==> src/rtl/axil_cmd_master_pkg.sv <==
// rtl/axil_cmd_master_pkg.sv - shared FSM encoding and AXI response codes for the command master
package axil_cmd_master_pkg;

    typedef enum logic [2:0] {
        ST_IDLE  = 3'd0,
        ST_WRITE = 3'd1,
        ST_WRESP = 3'd2,
        ST_READ  = 3'd3,
        ST_RDATA = 3'd4,
        ST_RSP   = 3'd5,
        ST_DRAIN = 3'd6
    } state_e;

    localparam logic [1:0] RESP_OKAY   = 2'b00;
    localparam logic [1:0] RESP_SLVERR = 2'b10;

    // States in which the bus transaction is outstanding and the timeout counter runs.
    function automatic logic is_busy(input state_e s);
        return (s == ST_WRITE) || (s == ST_WRESP) || (s == ST_READ) || (s == ST_RDATA);
    endfunction

endpackage

==> src/rtl/axil_cmd_master.sv <==
// rtl/axil_cmd_master.sv - single-outstanding command to AXI4-Lite master bridge with timeout and drain
module axil_cmd_master
    import axil_cmd_master_pkg::*;
#(
    parameter int ADDR_WIDTH = 32,
    parameter int DATA_WIDTH = 32,
    parameter int TIMEOUT    = 1024
) (
    input  logic                    clk,
    input  logic                    rst,

    input  logic                    cmd_valid,
    output logic                    cmd_ready,
    input  logic                    cmd_write,
    input  logic [ADDR_WIDTH-1:0]   cmd_addr,
    input  logic [DATA_WIDTH-1:0]   cmd_wdata,
    input  logic [DATA_WIDTH/8-1:0] cmd_wstrb,

    output logic                    rsp_valid,
    input  logic                    rsp_ready,
    output logic                    rsp_write,
    output logic [DATA_WIDTH-1:0]   rsp_rdata,
    output logic [1:0]              rsp_resp,
    output logic                    rsp_timeout,

    output logic                    mmio_axi_awvalid,
    input  logic                    mmio_axi_awready,
    output logic [ADDR_WIDTH-1:0]   mmio_axi_awaddr,
    output logic [2:0]              mmio_axi_awprot,
    output logic                    mmio_axi_wvalid,
    input  logic                    mmio_axi_wready,
    output logic [DATA_WIDTH-1:0]   mmio_axi_wdata,
    output logic [DATA_WIDTH/8-1:0] mmio_axi_wstrb,
    input  logic                    mmio_axi_bvalid,
    output logic                    mmio_axi_bready,
    input  logic [1:0]              mmio_axi_bresp,
    output logic                    mmio_axi_arvalid,
    input  logic                    mmio_axi_arready,
    output logic [ADDR_WIDTH-1:0]   mmio_axi_araddr,
    output logic [2:0]              mmio_axi_arprot,
    input  logic                    mmio_axi_rvalid,
    output logic                    mmio_axi_rready,
    input  logic [DATA_WIDTH-1:0]   mmio_axi_rdata,
    input  logic [1:0]              mmio_axi_rresp
);

    localparam int                CNT_W    = $clog2(TIMEOUT + 1);
    localparam logic [CNT_W-1:0]  CNT_LAST = CNT_W'(TIMEOUT - 1);

    state_e                    state_q, state_d;
    logic                      cmd_ready_q, cmd_ready_d;
    logic                      wr_q, wr_d;
    logic [ADDR_WIDTH-1:0]     addr_q, addr_d;
    logic [DATA_WIDTH-1:0]     wdata_q, wdata_d;
    logic [DATA_WIDTH/8-1:0]   wstrb_q, wstrb_d;
    logic                      awvalid_q, awvalid_d;
    logic                      wvalid_q, wvalid_d;
    logic                      arvalid_q, arvalid_d;
    logic                      bready_q, bready_d;
    logic                      rready_q, rready_d;
    logic                      owe_q, owe_d;
    logic                      rsp_valid_q, rsp_valid_d;
    logic [DATA_WIDTH-1:0]     rsp_rdata_q, rsp_rdata_d;
    logic [1:0]                rsp_resp_q, rsp_resp_d;
    logic                      rsp_timeout_q, rsp_timeout_d;
    logic [CNT_W-1:0]          cnt_q, cnt_d;
    logic                      tmo_enter;

    logic aw_hs, w_hs, ar_hs, b_hs, r_hs, timed_out;

    assign aw_hs     = awvalid_q && mmio_axi_awready;
    assign w_hs      = wvalid_q  && mmio_axi_wready;
    assign ar_hs     = arvalid_q && mmio_axi_arready;
    assign b_hs      = bready_q  && mmio_axi_bvalid;
    assign r_hs      = rready_q  && mmio_axi_rvalid;
    assign timed_out = is_busy(state_q) && (cnt_q == CNT_LAST);

    always_comb begin
        state_d       = state_q;
        cmd_ready_d   = cmd_ready_q;
        wr_d          = wr_q;
        addr_d        = addr_q;
        wdata_d       = wdata_q;
        wstrb_d       = wstrb_q;
        awvalid_d     = awvalid_q;
        wvalid_d      = wvalid_q;
        arvalid_d     = arvalid_q;
        bready_d      = bready_q;
        rready_d      = rready_q;
        owe_d         = owe_q;
        rsp_valid_d   = rsp_valid_q;
        rsp_rdata_d   = rsp_rdata_q;
        rsp_resp_d    = rsp_resp_q;
        rsp_timeout_d = rsp_timeout_q;
        cnt_d         = cnt_q;
        tmo_enter     = 1'b0;

        // Address/data valids fall only on their own handshake, whatever state we are in.
        if (aw_hs) awvalid_d = 1'b0;
        if (w_hs)  wvalid_d  = 1'b0;
        if (ar_hs) arvalid_d = 1'b0;
        if (is_busy(state_q)) cnt_d = cnt_q + CNT_W'(1);

        case (state_q)
            ST_IDLE: begin
                cmd_ready_d = 1'b1;
                if (cmd_valid && cmd_ready_q) begin
                    cmd_ready_d   = 1'b0;
                    wr_d          = cmd_write;
                    addr_d        = cmd_addr;
                    wdata_d       = cmd_wdata;
                    wstrb_d       = cmd_wstrb;
                    cnt_d         = '0;
                    rsp_timeout_d = 1'b0;
                    if (cmd_write) begin
                        awvalid_d = 1'b1;
                        wvalid_d  = 1'b1;
                        state_d   = ST_WRITE;
                    end else begin
                        arvalid_d = 1'b1;
                        state_d   = ST_READ;
                    end
                end
            end
            ST_WRITE: begin
                if (timed_out) begin
                    tmo_enter = 1'b1;
                end else if (!awvalid_d && !wvalid_d) begin
                    bready_d = 1'b1;
                    state_d  = ST_WRESP;
                end
            end
            ST_WRESP: begin
                if (b_hs) begin
                    bready_d    = 1'b0;
                    rsp_valid_d = 1'b1;
                    rsp_resp_d  = mmio_axi_bresp;
                    rsp_rdata_d = '0;
                    state_d     = ST_RSP;
                end else if (timed_out) begin
                    tmo_enter = 1'b1;
                end
            end
            ST_READ: begin
                if (timed_out) begin
                    tmo_enter = 1'b1;
                end else if (ar_hs) begin
                    rready_d = 1'b1;
                    state_d  = ST_RDATA;
                end
            end
            ST_RDATA: begin
                if (r_hs) begin
                    rready_d    = 1'b0;
                    rsp_valid_d = 1'b1;
                    rsp_resp_d  = mmio_axi_rresp;
                    rsp_rdata_d = mmio_axi_rdata;
                    state_d     = ST_RSP;
                end else if (timed_out) begin
                    tmo_enter = 1'b1;
                end
            end
            ST_RSP: begin
                // After a timeout the owed B/R may land while the response is still waiting.
                if (owe_q && (b_hs || r_hs)) begin
                    owe_d    = 1'b0;
                    bready_d = 1'b0;
                    rready_d = 1'b0;
                end
                if (rsp_valid_q && rsp_ready) begin
                    rsp_valid_d = 1'b0;
                    if (owe_d) begin
                        state_d = ST_DRAIN;
                    end else begin
                        cmd_ready_d = 1'b1;
                        state_d     = ST_IDLE;
                    end
                end
            end
            ST_DRAIN: begin
                if (b_hs || r_hs) begin
                    owe_d       = 1'b0;
                    bready_d    = 1'b0;
                    rready_d    = 1'b0;
                    cmd_ready_d = 1'b1;
                    state_d     = ST_IDLE;
                end
            end
            default: state_d = ST_IDLE;
        endcase

        if (tmo_enter) begin
            state_d       = ST_RSP;
            rsp_valid_d   = 1'b1;
            rsp_timeout_d = 1'b1;
            rsp_resp_d    = RESP_SLVERR;
            rsp_rdata_d   = '0;
            owe_d         = 1'b1;
            bready_d      = wr_q;
            rready_d      = !wr_q;
        end
    end

    always_ff @(posedge clk or posedge rst) begin
        if (rst) begin
            state_q       <= ST_IDLE;
            cmd_ready_q   <= 1'b0;
            wr_q          <= 1'b0;
            addr_q        <= '0;
            wdata_q       <= '0;
            wstrb_q       <= '0;
            awvalid_q     <= 1'b0;
            wvalid_q      <= 1'b0;
            arvalid_q     <= 1'b0;
            bready_q      <= 1'b0;
            rready_q      <= 1'b0;
            owe_q         <= 1'b0;
            rsp_valid_q   <= 1'b0;
            rsp_rdata_q   <= '0;
            rsp_resp_q    <= '0;
            rsp_timeout_q <= 1'b0;
            cnt_q         <= '0;
        end else begin
            state_q       <= state_d;
            cmd_ready_q   <= cmd_ready_d;
            wr_q          <= wr_d;
            addr_q        <= addr_d;
            wdata_q       <= wdata_d;
            wstrb_q       <= wstrb_d;
            awvalid_q     <= awvalid_d;
            wvalid_q      <= wvalid_d;
            arvalid_q     <= arvalid_d;
            bready_q      <= bready_d;
            rready_q      <= rready_d;
            owe_q         <= owe_d;
            rsp_valid_q   <= rsp_valid_d;
            rsp_rdata_q   <= rsp_rdata_d;
            rsp_resp_q    <= rsp_resp_d;
            rsp_timeout_q <= rsp_timeout_d;
            cnt_q         <= cnt_d;
        end
    end

    assign cmd_ready        = cmd_ready_q;
    assign rsp_valid        = rsp_valid_q;
    assign rsp_write        = wr_q;
    assign rsp_rdata        = rsp_rdata_q;
    assign rsp_resp         = rsp_resp_q;
    assign rsp_timeout      = rsp_timeout_q;
    assign mmio_axi_awvalid = awvalid_q;
    assign mmio_axi_awaddr  = addr_q;
    assign mmio_axi_awprot  = 3'b000;
    assign mmio_axi_wvalid  = wvalid_q;
    assign mmio_axi_wdata   = wdata_q;
    assign mmio_axi_wstrb   = wstrb_q;
    assign mmio_axi_bready  = bready_q;
    assign mmio_axi_arvalid = arvalid_q;
    assign mmio_axi_araddr  = addr_q;
    assign mmio_axi_arprot  = 3'b000;
    assign mmio_axi_rready  = rready_q;

endmodule
==> config.mk <==
export PLATFORM = ihp-sg13g2
export DESIGN_NAME = axil_cmd_master
export DESIGN_NICKNAME = d
export VERILOG_FILES = /design/src/rtl/axil_cmd_master_pkg.sv /design/src/rtl/axil_cmd_master.sv
export SDC_FILE = /design/constraint.sdc
export NUM_CORES = 1
export LEC_CHECK = 0
export BUFFER_PORTS_ARGS = -buffer_cell sg13g2_buf_2
export CORE_ASPECT_RATIO = 1.1
export CORE_MARGIN = 25
export CORE_UTILIZATION = 40
export DETAILED_ROUTE_END_ITERATION = 8
export PLACE_DENSITY = 0.71
export SYNTH_ARGS = -nofsm -noshare
export SYNTH_HDL_FRONTEND = slang
export SYNTH_SLANG_ARGS = --single-unit
==> constraint.sdc <==
create_clock -name clk -period 2.67 [get_ports clk]
set_input_delay 0.4005 -clock clk [delete_from_list [all_inputs] [get_ports clk]]
set_output_delay 0.4005 -clock clk [all_outputs]
set_load 0.01 [all_outputs]
==> flow_metrics.tcl, run 1 <==
set metrics [dict create \
    vias_per_cell 5.62 \
    n_antenna_cell 0 \
    power.internal_uw 6810 \
    antenna_found_initial 0 \
    port_buffers 256 \
    hpwl_um 21800 \
    routed_wl_um 26300 \
    wl_per_cell_um 32.5 \
    netlist_area_um2 10400 \
    drv_fanout 1 \
    path_buf_inv 3 \
    tightest_slew_ns 0.403 \
    nWellTaps 0 \
    initialDrtViolationCount 210 \
    drv_slew 0 \
    yosysWarnings 1 \
    cp-end-kind "flip-flop" \
    gp_congestion 0.627 \
    drc 0 \
    placement_rows 44 \
    cts.path.max_buffers 3 \
    cap_violations 0 \
    fin_crit_ns 1.88 \
    clk_latency_ns 0.37 \
    layout_commonest_cell "buf_2" \
    combPwrFrac 0.269 \
    ys_ff_latch 126 \
    fmax_mhz 533 \
    required_ns 2.91 \
    leakagePower_uw 0.834 \
    cts_tree "built" \
    grt_pass1_wl_um 38200 \
    hold_class "input port to flip-flop" \
    p_sw_uw 2310 \
    vias 4547 \
    die_y_um 219 \
    die-area_um2 44700 \
    fin_skew_ns 0.0130 \
    cellPowerDensity_nw_per_um2 657 \
    syn_inst 517 \
    seqPwrFrac 0.460 \
    ir_drop_v 0.00502 \
    overflow 0 \
    post-route-util 0.545 \
    critPathMaxFanout 8 \
    clockRootBuffer "buf_8" \
    clkPwrFrac 0.270 \
    grt_usage 0.0776 \
    crit_chain "buf_1, or3_1, and4_1, nand2_1, a22oi_1, buf_1, buf_1, o21ai_1" \
    cts_setup_buffers 0 \
    sw_frac_of_total 0.253 \
    layout-drive-gt1-share 0.383 \
    worstSetupPathType "flip-flop to flip-flop" \
    die_x_um 204 \
    syn_area_per_cell_um2 20.1 \
    initial_utilization 0.409 \
    final_cell_mix "buf_2 (257), dfrbpq_1 (126), mux2_1 (74)" \
    violations "fanout limit" \
    ant_nets 0 \
    max_stage_delay_ns 0.28 \
    grt_start_max_net_pins 17 \
    htree_num_levels 5 \
    post_cts_resized 0 \
    path_clk_slew_ns 0.02 \
    cts_made_buffers 49 \
    cpMaxStageDelayCell "and4_1" \
    critPathTopFamily "simple AND/OR/NAND/NOR gates" \
    ys_seq_area_frac 0.593 \
    worstPathArrival_ns 2.11 \
    finalSetupViolCount 0 \
    rsz0062_at_grt "false" \
    startpoint_type "flip-flop" \
    status "finished, violations left" \
    critPathMostFrequentCell "buf_1" \
    relSlewSlack 0.839 \
    io_pins 263 \
    hold_viol 0 \
    fin_tns_setup_ns 0 \
    design.core.area_um2 25500 \
    nets 923 \
    hold_buffers 0 \
    yosysUniqueCellTypes 32 \
    final.period_utilization 0.702 \
    drt_first_pass_iters 4 \
    grt_pass1_vias 5013 \
    finalPower_uw 9120 \
    area_growth_pct 33.4 \
    cts_sinks 126 \
]
-- cells in the mapped netlist --
cell type    n  area share
or2_1        2      0.0017
nand2b_1     5      0.0044
a21o_1       9       0.011
buf_4        3      0.0042
nor4_1       1      0.0010
dfrbpq_1   126        0.59
nor3_2       1      0.0016
or3_1        1      0.0012
nand3_1     12       0.010
nor2b_1      4      0.0035
nor2_1      16       0.011
tielo        1     0.00070
buf_2       11      0.0096
and2_1       8      0.0070
xor2_1       6      0.0084
and4_1       2      0.0028
nand2_1     52       0.036
buf_16       3       0.013
o21ai_1     47       0.041
mux2_1      74        0.13
xnor2_1      2      0.0028
a221oi_1     4      0.0056
nand3b_1     1      0.0012
nand4_1      4      0.0042
buf_1       48       0.033
nor2_2       2      0.0021
a21oi_1     18       0.016
a22oi_1      4      0.0042
inv_1       38       0.020
nor3_1       2      0.0017
buf_8        6       0.014
and3_1       4      0.0049
-- path summary, 6_finish.rpt --
check,to,start,cells after the start,slack (ns)
max,rsp_rdata[0],state_q[2],8,0.79
min,rsp_rdata[22],mmio_axi_rdata[22],3,0.20
max reg2reg,rsp_rdata[0],state_q[2],8,0.79
min reg2reg,rsp_rdata[20],rsp_rdata[20],2,0.30
max in group asynchronous,rsp_rdata[16],rst,5,1.62
min in group asynchronous,mmio_axi_araddr[8],rst,2,0.31
-- per-stage QoR --
step | hold WS (ns) | setup slack [ns] | cell area, um^2 | cells
6_report | 0.195 | 0.794 | 13900 | 809
3_3_place_gp | 0.289 | 0.899 | 12400 | 758
5_1_grt | 0.156 | 0.616 | 13900 | 809
2_1_floorplan | 0.294 | 0.958 | 10400 | 522
3_5_place_dp | 0.295 | 0.810 | 12400 | 758
4_1_cts | 0.170 | 0.797 | 13900 | 809
-- cell families (layout without fill, tap and decap cells) --
group / after synthesis / after routing / synth area share
DFF: 126 / 126 / 0.593
and+or+nand+nor: 117 / 117 / 0.0952
buffers and inverters: 109 / 396 / 0.0938
AOI/OAI and AO/OA: 82 / 82 / 0.0774
muxes: 74 / 74 / 0.129
xor gates and xnor gates: 8 / 8 / 0.0112
other: 1 / 6 / 0.000697
-- state kept, by name (all words and copies together) (netlist names), 2 cells and up --
signal / flops
rsp_rdata: 32
cnt_q: 11
rsp_resp: 2
mmio_axi_araddr: 32
state_q: 3
mmio_axi_wdata: 32
mmio_axi_wstrb: 4
-- per-layer routing --
| metal | up-vias | global-route usage | wire length, um |
|---|---|---|---|
| Metal4 | 0 | 0.00128 | 566 |
| Metal5 | - | 0 | 0 |
| Metal1 | 2376 | - | - |
| Metal2 | 2076 | 0.191 | 14000 |
| Metal3 | 95 | 0.125 | 11700 |
-- power groups by stage --
stage	registers (uW)	clock network, uW	logic (uW)
CTS	4210	2500	2480
global route	4280	2590	2680
detailed placement	4210	0	2480
finish	4200	2460	2460
floorplan	4270	0	1430
global placement	4190	0	2430
-- cell type report --
class                           instances  area (um^2)
Clock buffer                           49         1500
Sequential cell                       126         6170
Inverter                               38          209
Tie cell                                6         43.5
Clock inverter                          2         10.9
Timing Repair Buffer                  307         2690
Fill cell                            1366        11600
Multi-Input combinational cell        281         3260
-- tightest hold or removal path: stages --
cell	delay [ns]
buf_2	0.06
nand2_1	0.03
o21ai_1	0.04
No activity file was read; power rests on OpenSTA's default activity.
==> run 2: changes to the inputs <==
--- a/config.mk
+++ b/config.mk
@@ -10,7 +10,7 @@
 export CORE_MARGIN = 25
 export CORE_UTILIZATION = 40
 export DETAILED_ROUTE_END_ITERATION = 8
-export PLACE_DENSITY = 0.71
+export PLACE_DENSITY = 0.68
 export SYNTH_ARGS = -nofsm -noshare
 export SYNTH_HDL_FRONTEND = slang
 export SYNTH_SLANG_ARGS = --single-unit
==> constraint.sdc (replaced) <==
create_clock -name clk -period 1.9 [get_ports clk]
set_input_delay 0.285 -clock clk [delete_from_list [all_inputs] [get_ports clk]]
set_output_delay 0.285 -clock clk [all_outputs]
set_load 0.01 [all_outputs]
==> run 2 against run 1 <==
Net effect:
- the run still ends with fanout limit unresolved
- critical path depth did not move
- sequential cell count stayed put
- die area stayed put
- register-to-register slack worse by 0.45 ns
- final area is 0.69% higher
- via count up 0.37%
- sequential power increased by 40%
- combinational power increased by 43%
- global-route usage shrank 0.14 points
- clock power is 41% higher
- worst hold slack got worse by 0.11 ns
- critical path type unchanged
==> flow_metrics.tcl, run 2 (synthesis gave the netlist of run 1 again) <==
set metrics [dict create \
    status "finished, violations left" \
    violations "fanout limit" \
    rrSetupSlack_ns 0.34 \
    cts_sinks 126 \
    fmax_mhz 641 \
    critPathMostFrequentCell "buf_1" \
    overflow 0 \
    grt_util_metal4 0.00118 \
    rsz0062_at_grt "false" \
    cts_tree "built" \
    relSlewSlack 0.854 \
    antenna_found_initial 0 \
    drc 0 \
    path_clk_slew_ns 0.02 \
    placedCellCount 766 \
    initial_utilization 0.409 \
    crit_chain "buf_1, buf_1, buf_1, nand2_1, nor2_2, buf_1, nand2_1, o21ai_1" \
    wl_per_cell_um 32.0 \
    routed_wl_um 26100 \
    grtUsagemetal3 0.108 \
    crit_path_start "state_q[2]" \
    grt_usage 0.0762 \
    area_growth_pct 34.3 \
    die-area_um2 44700 \
    cts_made_buffers 49 \
    hpwl_um 21700 \
    io_pins 263 \
    top_usage_layer "Metal2" \
    tightest_slew_ns 0.366 \
    cp-end-kind "flip-flop" \
    die_y_um 219 \
    post_cts_resized 0 \
    critPathMaxFanout 8 \
    r2r_cells 8 \
    r2r-end "rsp_rdata[31]" \
    placement_rows 44 \
    drv_slew 0 \
    worstPathArrival_ns 1.78 \
    holdWs_ns 0.0878 \
    leakagePower_uw 0.830 \
    ir_drop_v 0.0117 \
    vias 4564 \
    clockRootBuffer "buf_8" \
    drt_first_pass_iters 4 \
    max_stage_delay_ns 0.22 \
    fin_tns_setup_ns 0 \
    initialDrtViolationCount 176 \
    layout-drive-gt1-share 0.386 \
    hold_class "input port to flip-flop" \
    use_metal2 0.207 \
    cts_setup_buffers 0 \
    clk_latency_ns 0.37 \
    grt_pass1_wl_um 37300 \
    final.period_utilization 0.821 \
    final_cell_mix "buf_2 (260), dfrbpq_1 (126), mux2_1 (74)" \
    finalSetupViolCount 0 \
    finalPower_uw 12900 \
    drv_fanout 1 \
    layout_commonest_cell "buf_2" \
    grt_pass1_vias 4776 \
    ant_nets 0 \
    vias_per_cell 5.59 \
    worstSetupPathType "flip-flop to flip-flop" \
    nets 931 \
    placedInstanceArea_um2 12500 \
    cts.path.max_buffers 3 \
    fin_area_um2 14000 \
    gp_congestion 0.608 \
    htree_num_levels 5 \
    fin_skew_ns 0.0110 \
    cap_violations 0 \
    die_x_um 204 \
    hold_viol 0 \
    n_antenna_cell 0 \
    layoutNonFillerInstCount 817 \
    port_buffers 256 \
    nWellTaps 0 \
    cpMaxStageDelayCell "dfrbpq_1" \
    min_to "rsp_rdata[16]" \
    required_ns 2.12 \
    design.core.area_um2 25500 \
    whs_path_depth 3 \
    reg2reg_from "state_q[2]" \
    startpoint_type "flip-flop" \
    fin_crit_ns 1.56 \
    hold_buffers 0 \
    cellPowerDensity_nw_per_um2 919 \
    grt_start_max_net_pins 17 \
    hold_start "mmio_axi_rdata[16]" \
]
-- run 2: cell types whose count changed in the layout (fill, tap and decap cells not counted), sizes merged --
cell / before / now
buf: 356 / 364
-- run 2: how the worst max path moves through the flow --
stage | endpoint | slack, ns | cells after the start
after floorplan | cmd_ready | 0.30 | 1
after global placement | rsp_rdata[27] | 0.39 | 9
after detailed placement | mmio_axi_wdata[31] | 0.35 | 7
after CTS | rsp_rdata[31] | 0.34 | 8
after global routing | mmio_axi_rready | 0.17 | 7
final | rsp_rdata[31] | 0.34 | 8
-- run 2: stage by stage --
step / utilization / setup WS (ns)
after global placement: 0.490 / 0.387
after global routing: 0.549 / 0.170
after floorplan: - / 0.303
final: 0.549 / 0.339
after detailed placement: 0.490 / 0.351
after CTS: 0.549 / 0.342
-- run 2: where the power goes --
| group | total [uW] | internal (uW) | switching [uW] |
|---|---|---|---|
| combinational | 3510 | 1760 | 1750 |
| sequential | 5890 | 5370 | 515 |
| clock | 3460 | 2490 | 969 |
| total | 12900 | 9620 | 3230 |
-- run 2: critical path, delay by kind of cell, from the launching register on --
kind            cells  cell delay (ns)
compound gates      1             0.06
buf+inv             4             0.67
flops               1             0.22
simple gates        3             0.48
-- run 2: layer usage --
metal,routed length (um),part of all wire
Metal2,15300,0.58
Metal3,10400,0.40
Metal4,442,0.017
Metal5,0,0
-- run 2: layout make-up --
class,count,area (um^2)
tie cells,6,43.5
fillers,1374,11500
multi-input cells,281,3260
flip-flops and latches,126,6170
repair buffers,315,2790
clock buffers,49,1500
clock inverters,2,10.9
inverters,38,209
==> run 3: changes to the inputs <==
==> constraint.sdc (replaced) <==
create_clock -name clk -period 1.6 [get_ports clk]
set_input_delay 0.24 -clock clk [delete_from_list [all_inputs] [get_ports clk]]
set_output_delay 0.24 -clock clk [all_outputs]
set_load 0.01 [all_outputs]
==> run 3 against run 2 <==
Net effect:
- the run still ends with fanout limit unresolved
- first-iteration DRC count rose by 42%
- cell count rose by 0.37%
- clock skew fell by 0.0050 ns
- utilization rose by 0.12 points
- total power rose by 19%
- via count rose by 1.8%
- final area rose by 0.22%
- sequential share of layout area fell by 0.097 points
- non-clock buffer count rose by 3
- combinational power rose by 19%
- clock power rose by 18%
- sequential power rose by 19%
- largest power group unchanged
==> flow_metrics.tcl, run 3 (synthesis gave the netlist of run 1 again) <==
set metrics [dict create \
    status "finished, violations left" \
    violations "fanout limit" \
    fin_tns_setup_ns 0 \
    grt_start_max_net_pins 17 \
    post_cts_resized 0 \
    worstPathArrival_ns 1.70 \
    area_growth_pct 34.6 \
    n_fill_cell 1323 \
    crit_chain "buf_1, nor2_2, nand3_1, nand2_1, a22oi_1, buf_2, buf_1, o21ai_1" \
    die_x_um 204 \
    path_clk_slew_ns 0.03 \
    tightest_slew_ns 0.373 \
    routed_wl_um 26200 \
    ant_nets 0 \
    final.period_utilization 0.924 \
    nWellTaps 0 \
    htree_num_levels 5 \
    design.core.area_um2 25500 \
    overflow 0 \
    drv_fanout 1 \
    critPathTopFamily "buffers and inverters" \
    layout-drive-gt1-share 0.387 \
    leakagePower_uw 0.837 \
    critPathMaxFanout 8 \
    antenna_found_initial 0 \
    layout_commonest_cell "buf_2" \
    cts_sinks 126 \
    hold_viol 0 \
    port_buffers 256 \
    ir_drop_v 0.0106 \
    fin_crit_ns 1.48 \
    drt_first_pass_iters 5 \
    final_cell_mix "buf_2 (261), dfrbpq_1 (126), mux2_1 (74)" \
    clk_latency_ns 0.36 \
    die-area_um2 44700 \
    cellPowerDensity_nw_per_um2 1090 \
    worstSetupPathType "flip-flop to flip-flop" \
    nets 934 \
    drv_slew 0 \
    holdWs_ns 0.0457 \
    die_y_um 219 \
    fin_skew_ns 0.00595 \
    io_pins 263 \
    hpwl_um 21800 \
    startpoint_type "flip-flop" \
    relSlewSlack 0.851 \
    cpMaxStageDelayCell "dfrbpq_1" \
    rsz0062_at_grt "false" \
    cap_violations 0 \
    required_ns 1.82 \
    critPathMostFrequentCell "buf_1" \
    cts_made_buffers 49 \
    hold_buffers 0 \
    n_antenna_cell 0 \
    wl_per_cell_um 31.9 \
    cp-end-kind "flip-flop" \
    gp_congestion 0.603 \
    placement_rows 44 \
    grt_usage 0.0759 \
    initialDrtViolationCount 250 \
    clockRootBuffer "buf_8" \
    drc 0 \
    grt_pass1_wl_um 37500 \
    max_stage_delay_ns 0.22 \
    cts.path.max_buffers 3 \
    cts_setup_buffers 0 \
    vias_per_cell 5.67 \
    cts_tree "built" \
    initial_utilization 0.409 \
    finalSetupViolCount 0 \
    grt_pass1_vias 4873 \
    vias 4647 \
    path_buf_inv 3 \
    fmax_mhz 676 \
    hold_class "input port to flip-flop" \
]
[run 3: changes by cell type in the layout (fill, tap and decap cells not counted), sizes merged]
cell,before,now
buf,364,367
[run 3: worst paths after layout]
check / startpoint / slack (ns) / cells past startpoint / endpoint
max in group asynchronous: rst / 0.89 / 5 / mmio_axi_araddr[3]
min in group asynchronous: rst / 0.25 / 3 / mmio_axi_araddr[25]
max reg2reg: state_q[0] / 0.12 / 8 / rsp_rdata[11]
min: mmio_axi_rdata[18] / 0.05 / 3 / rsp_rdata[18]
max: state_q[0] / 0.12 / 8 / rsp_rdata[11]
min reg2reg: rsp_rdata[19] / 0.30 / 2 / rsp_rdata[19]
[run 3: where the power goes]
part           total [uW]  internal, uW  switching (uW)
sequential           7000          6380             620
combinational        4170          2080            2090
clock                4100          2960            1140
total               15300         11400            3850
[run 3: area by class of cell]
class                   count  area, um^2  share of cell area
repair buffers            318        2820               0.201
tie cells                   6        43.5             0.00311
flip-flops and latches    126        6170               0.440
clock inverters             2        10.9            0.000777
clock buffers              49        1500               0.107
inverters                  38         209              0.0149
multi-input cells         281        3260               0.232
[run 3: worst reg2reg max path: stages, from the launching register on]
cell      delay (ns)
dfrbpq_1        0.22
buf_1           0.18
nor2_2          0.18
nand3_1         0.17
nand2_1         0.08
a22oi_1         0.11
buf_2           0.14
buf_1           0.15
o21ai_1         0.10
[run 3: per-stage QoR]
step | worst slack [ns] | power (uW) | cells | utilization | area [um^2]
after floorplan | 0.0481 | 9520 | 522 | - | 10400
after global placement | 0.209 | 11100 | 769 | 0.491 | 12500
after detailed placement | 0.145 | 11200 | 769 | 0.491 | 12500
after CTS | 0.146 | 15400 | 820 | 0.550 | 14000
after global routing | 0.0327 | 15900 | 820 | 0.550 | 14000
final | 0.122 | 15300 | 820 | 0.550 | 14000
[run 3: layer usage]
| metal | wire length (um) | vias to the layer above | track usage |
|---|---|---|---|
| Metal5 | 0 | - | 0 |
| Metal3 | 10300 | 108 | 0.108 |
| Metal1 | - | 2397 | - |
| Metal4 | 662 | 0 | 0.00226 |
| Metal2 | 15200 | 2142 | 0.204 |
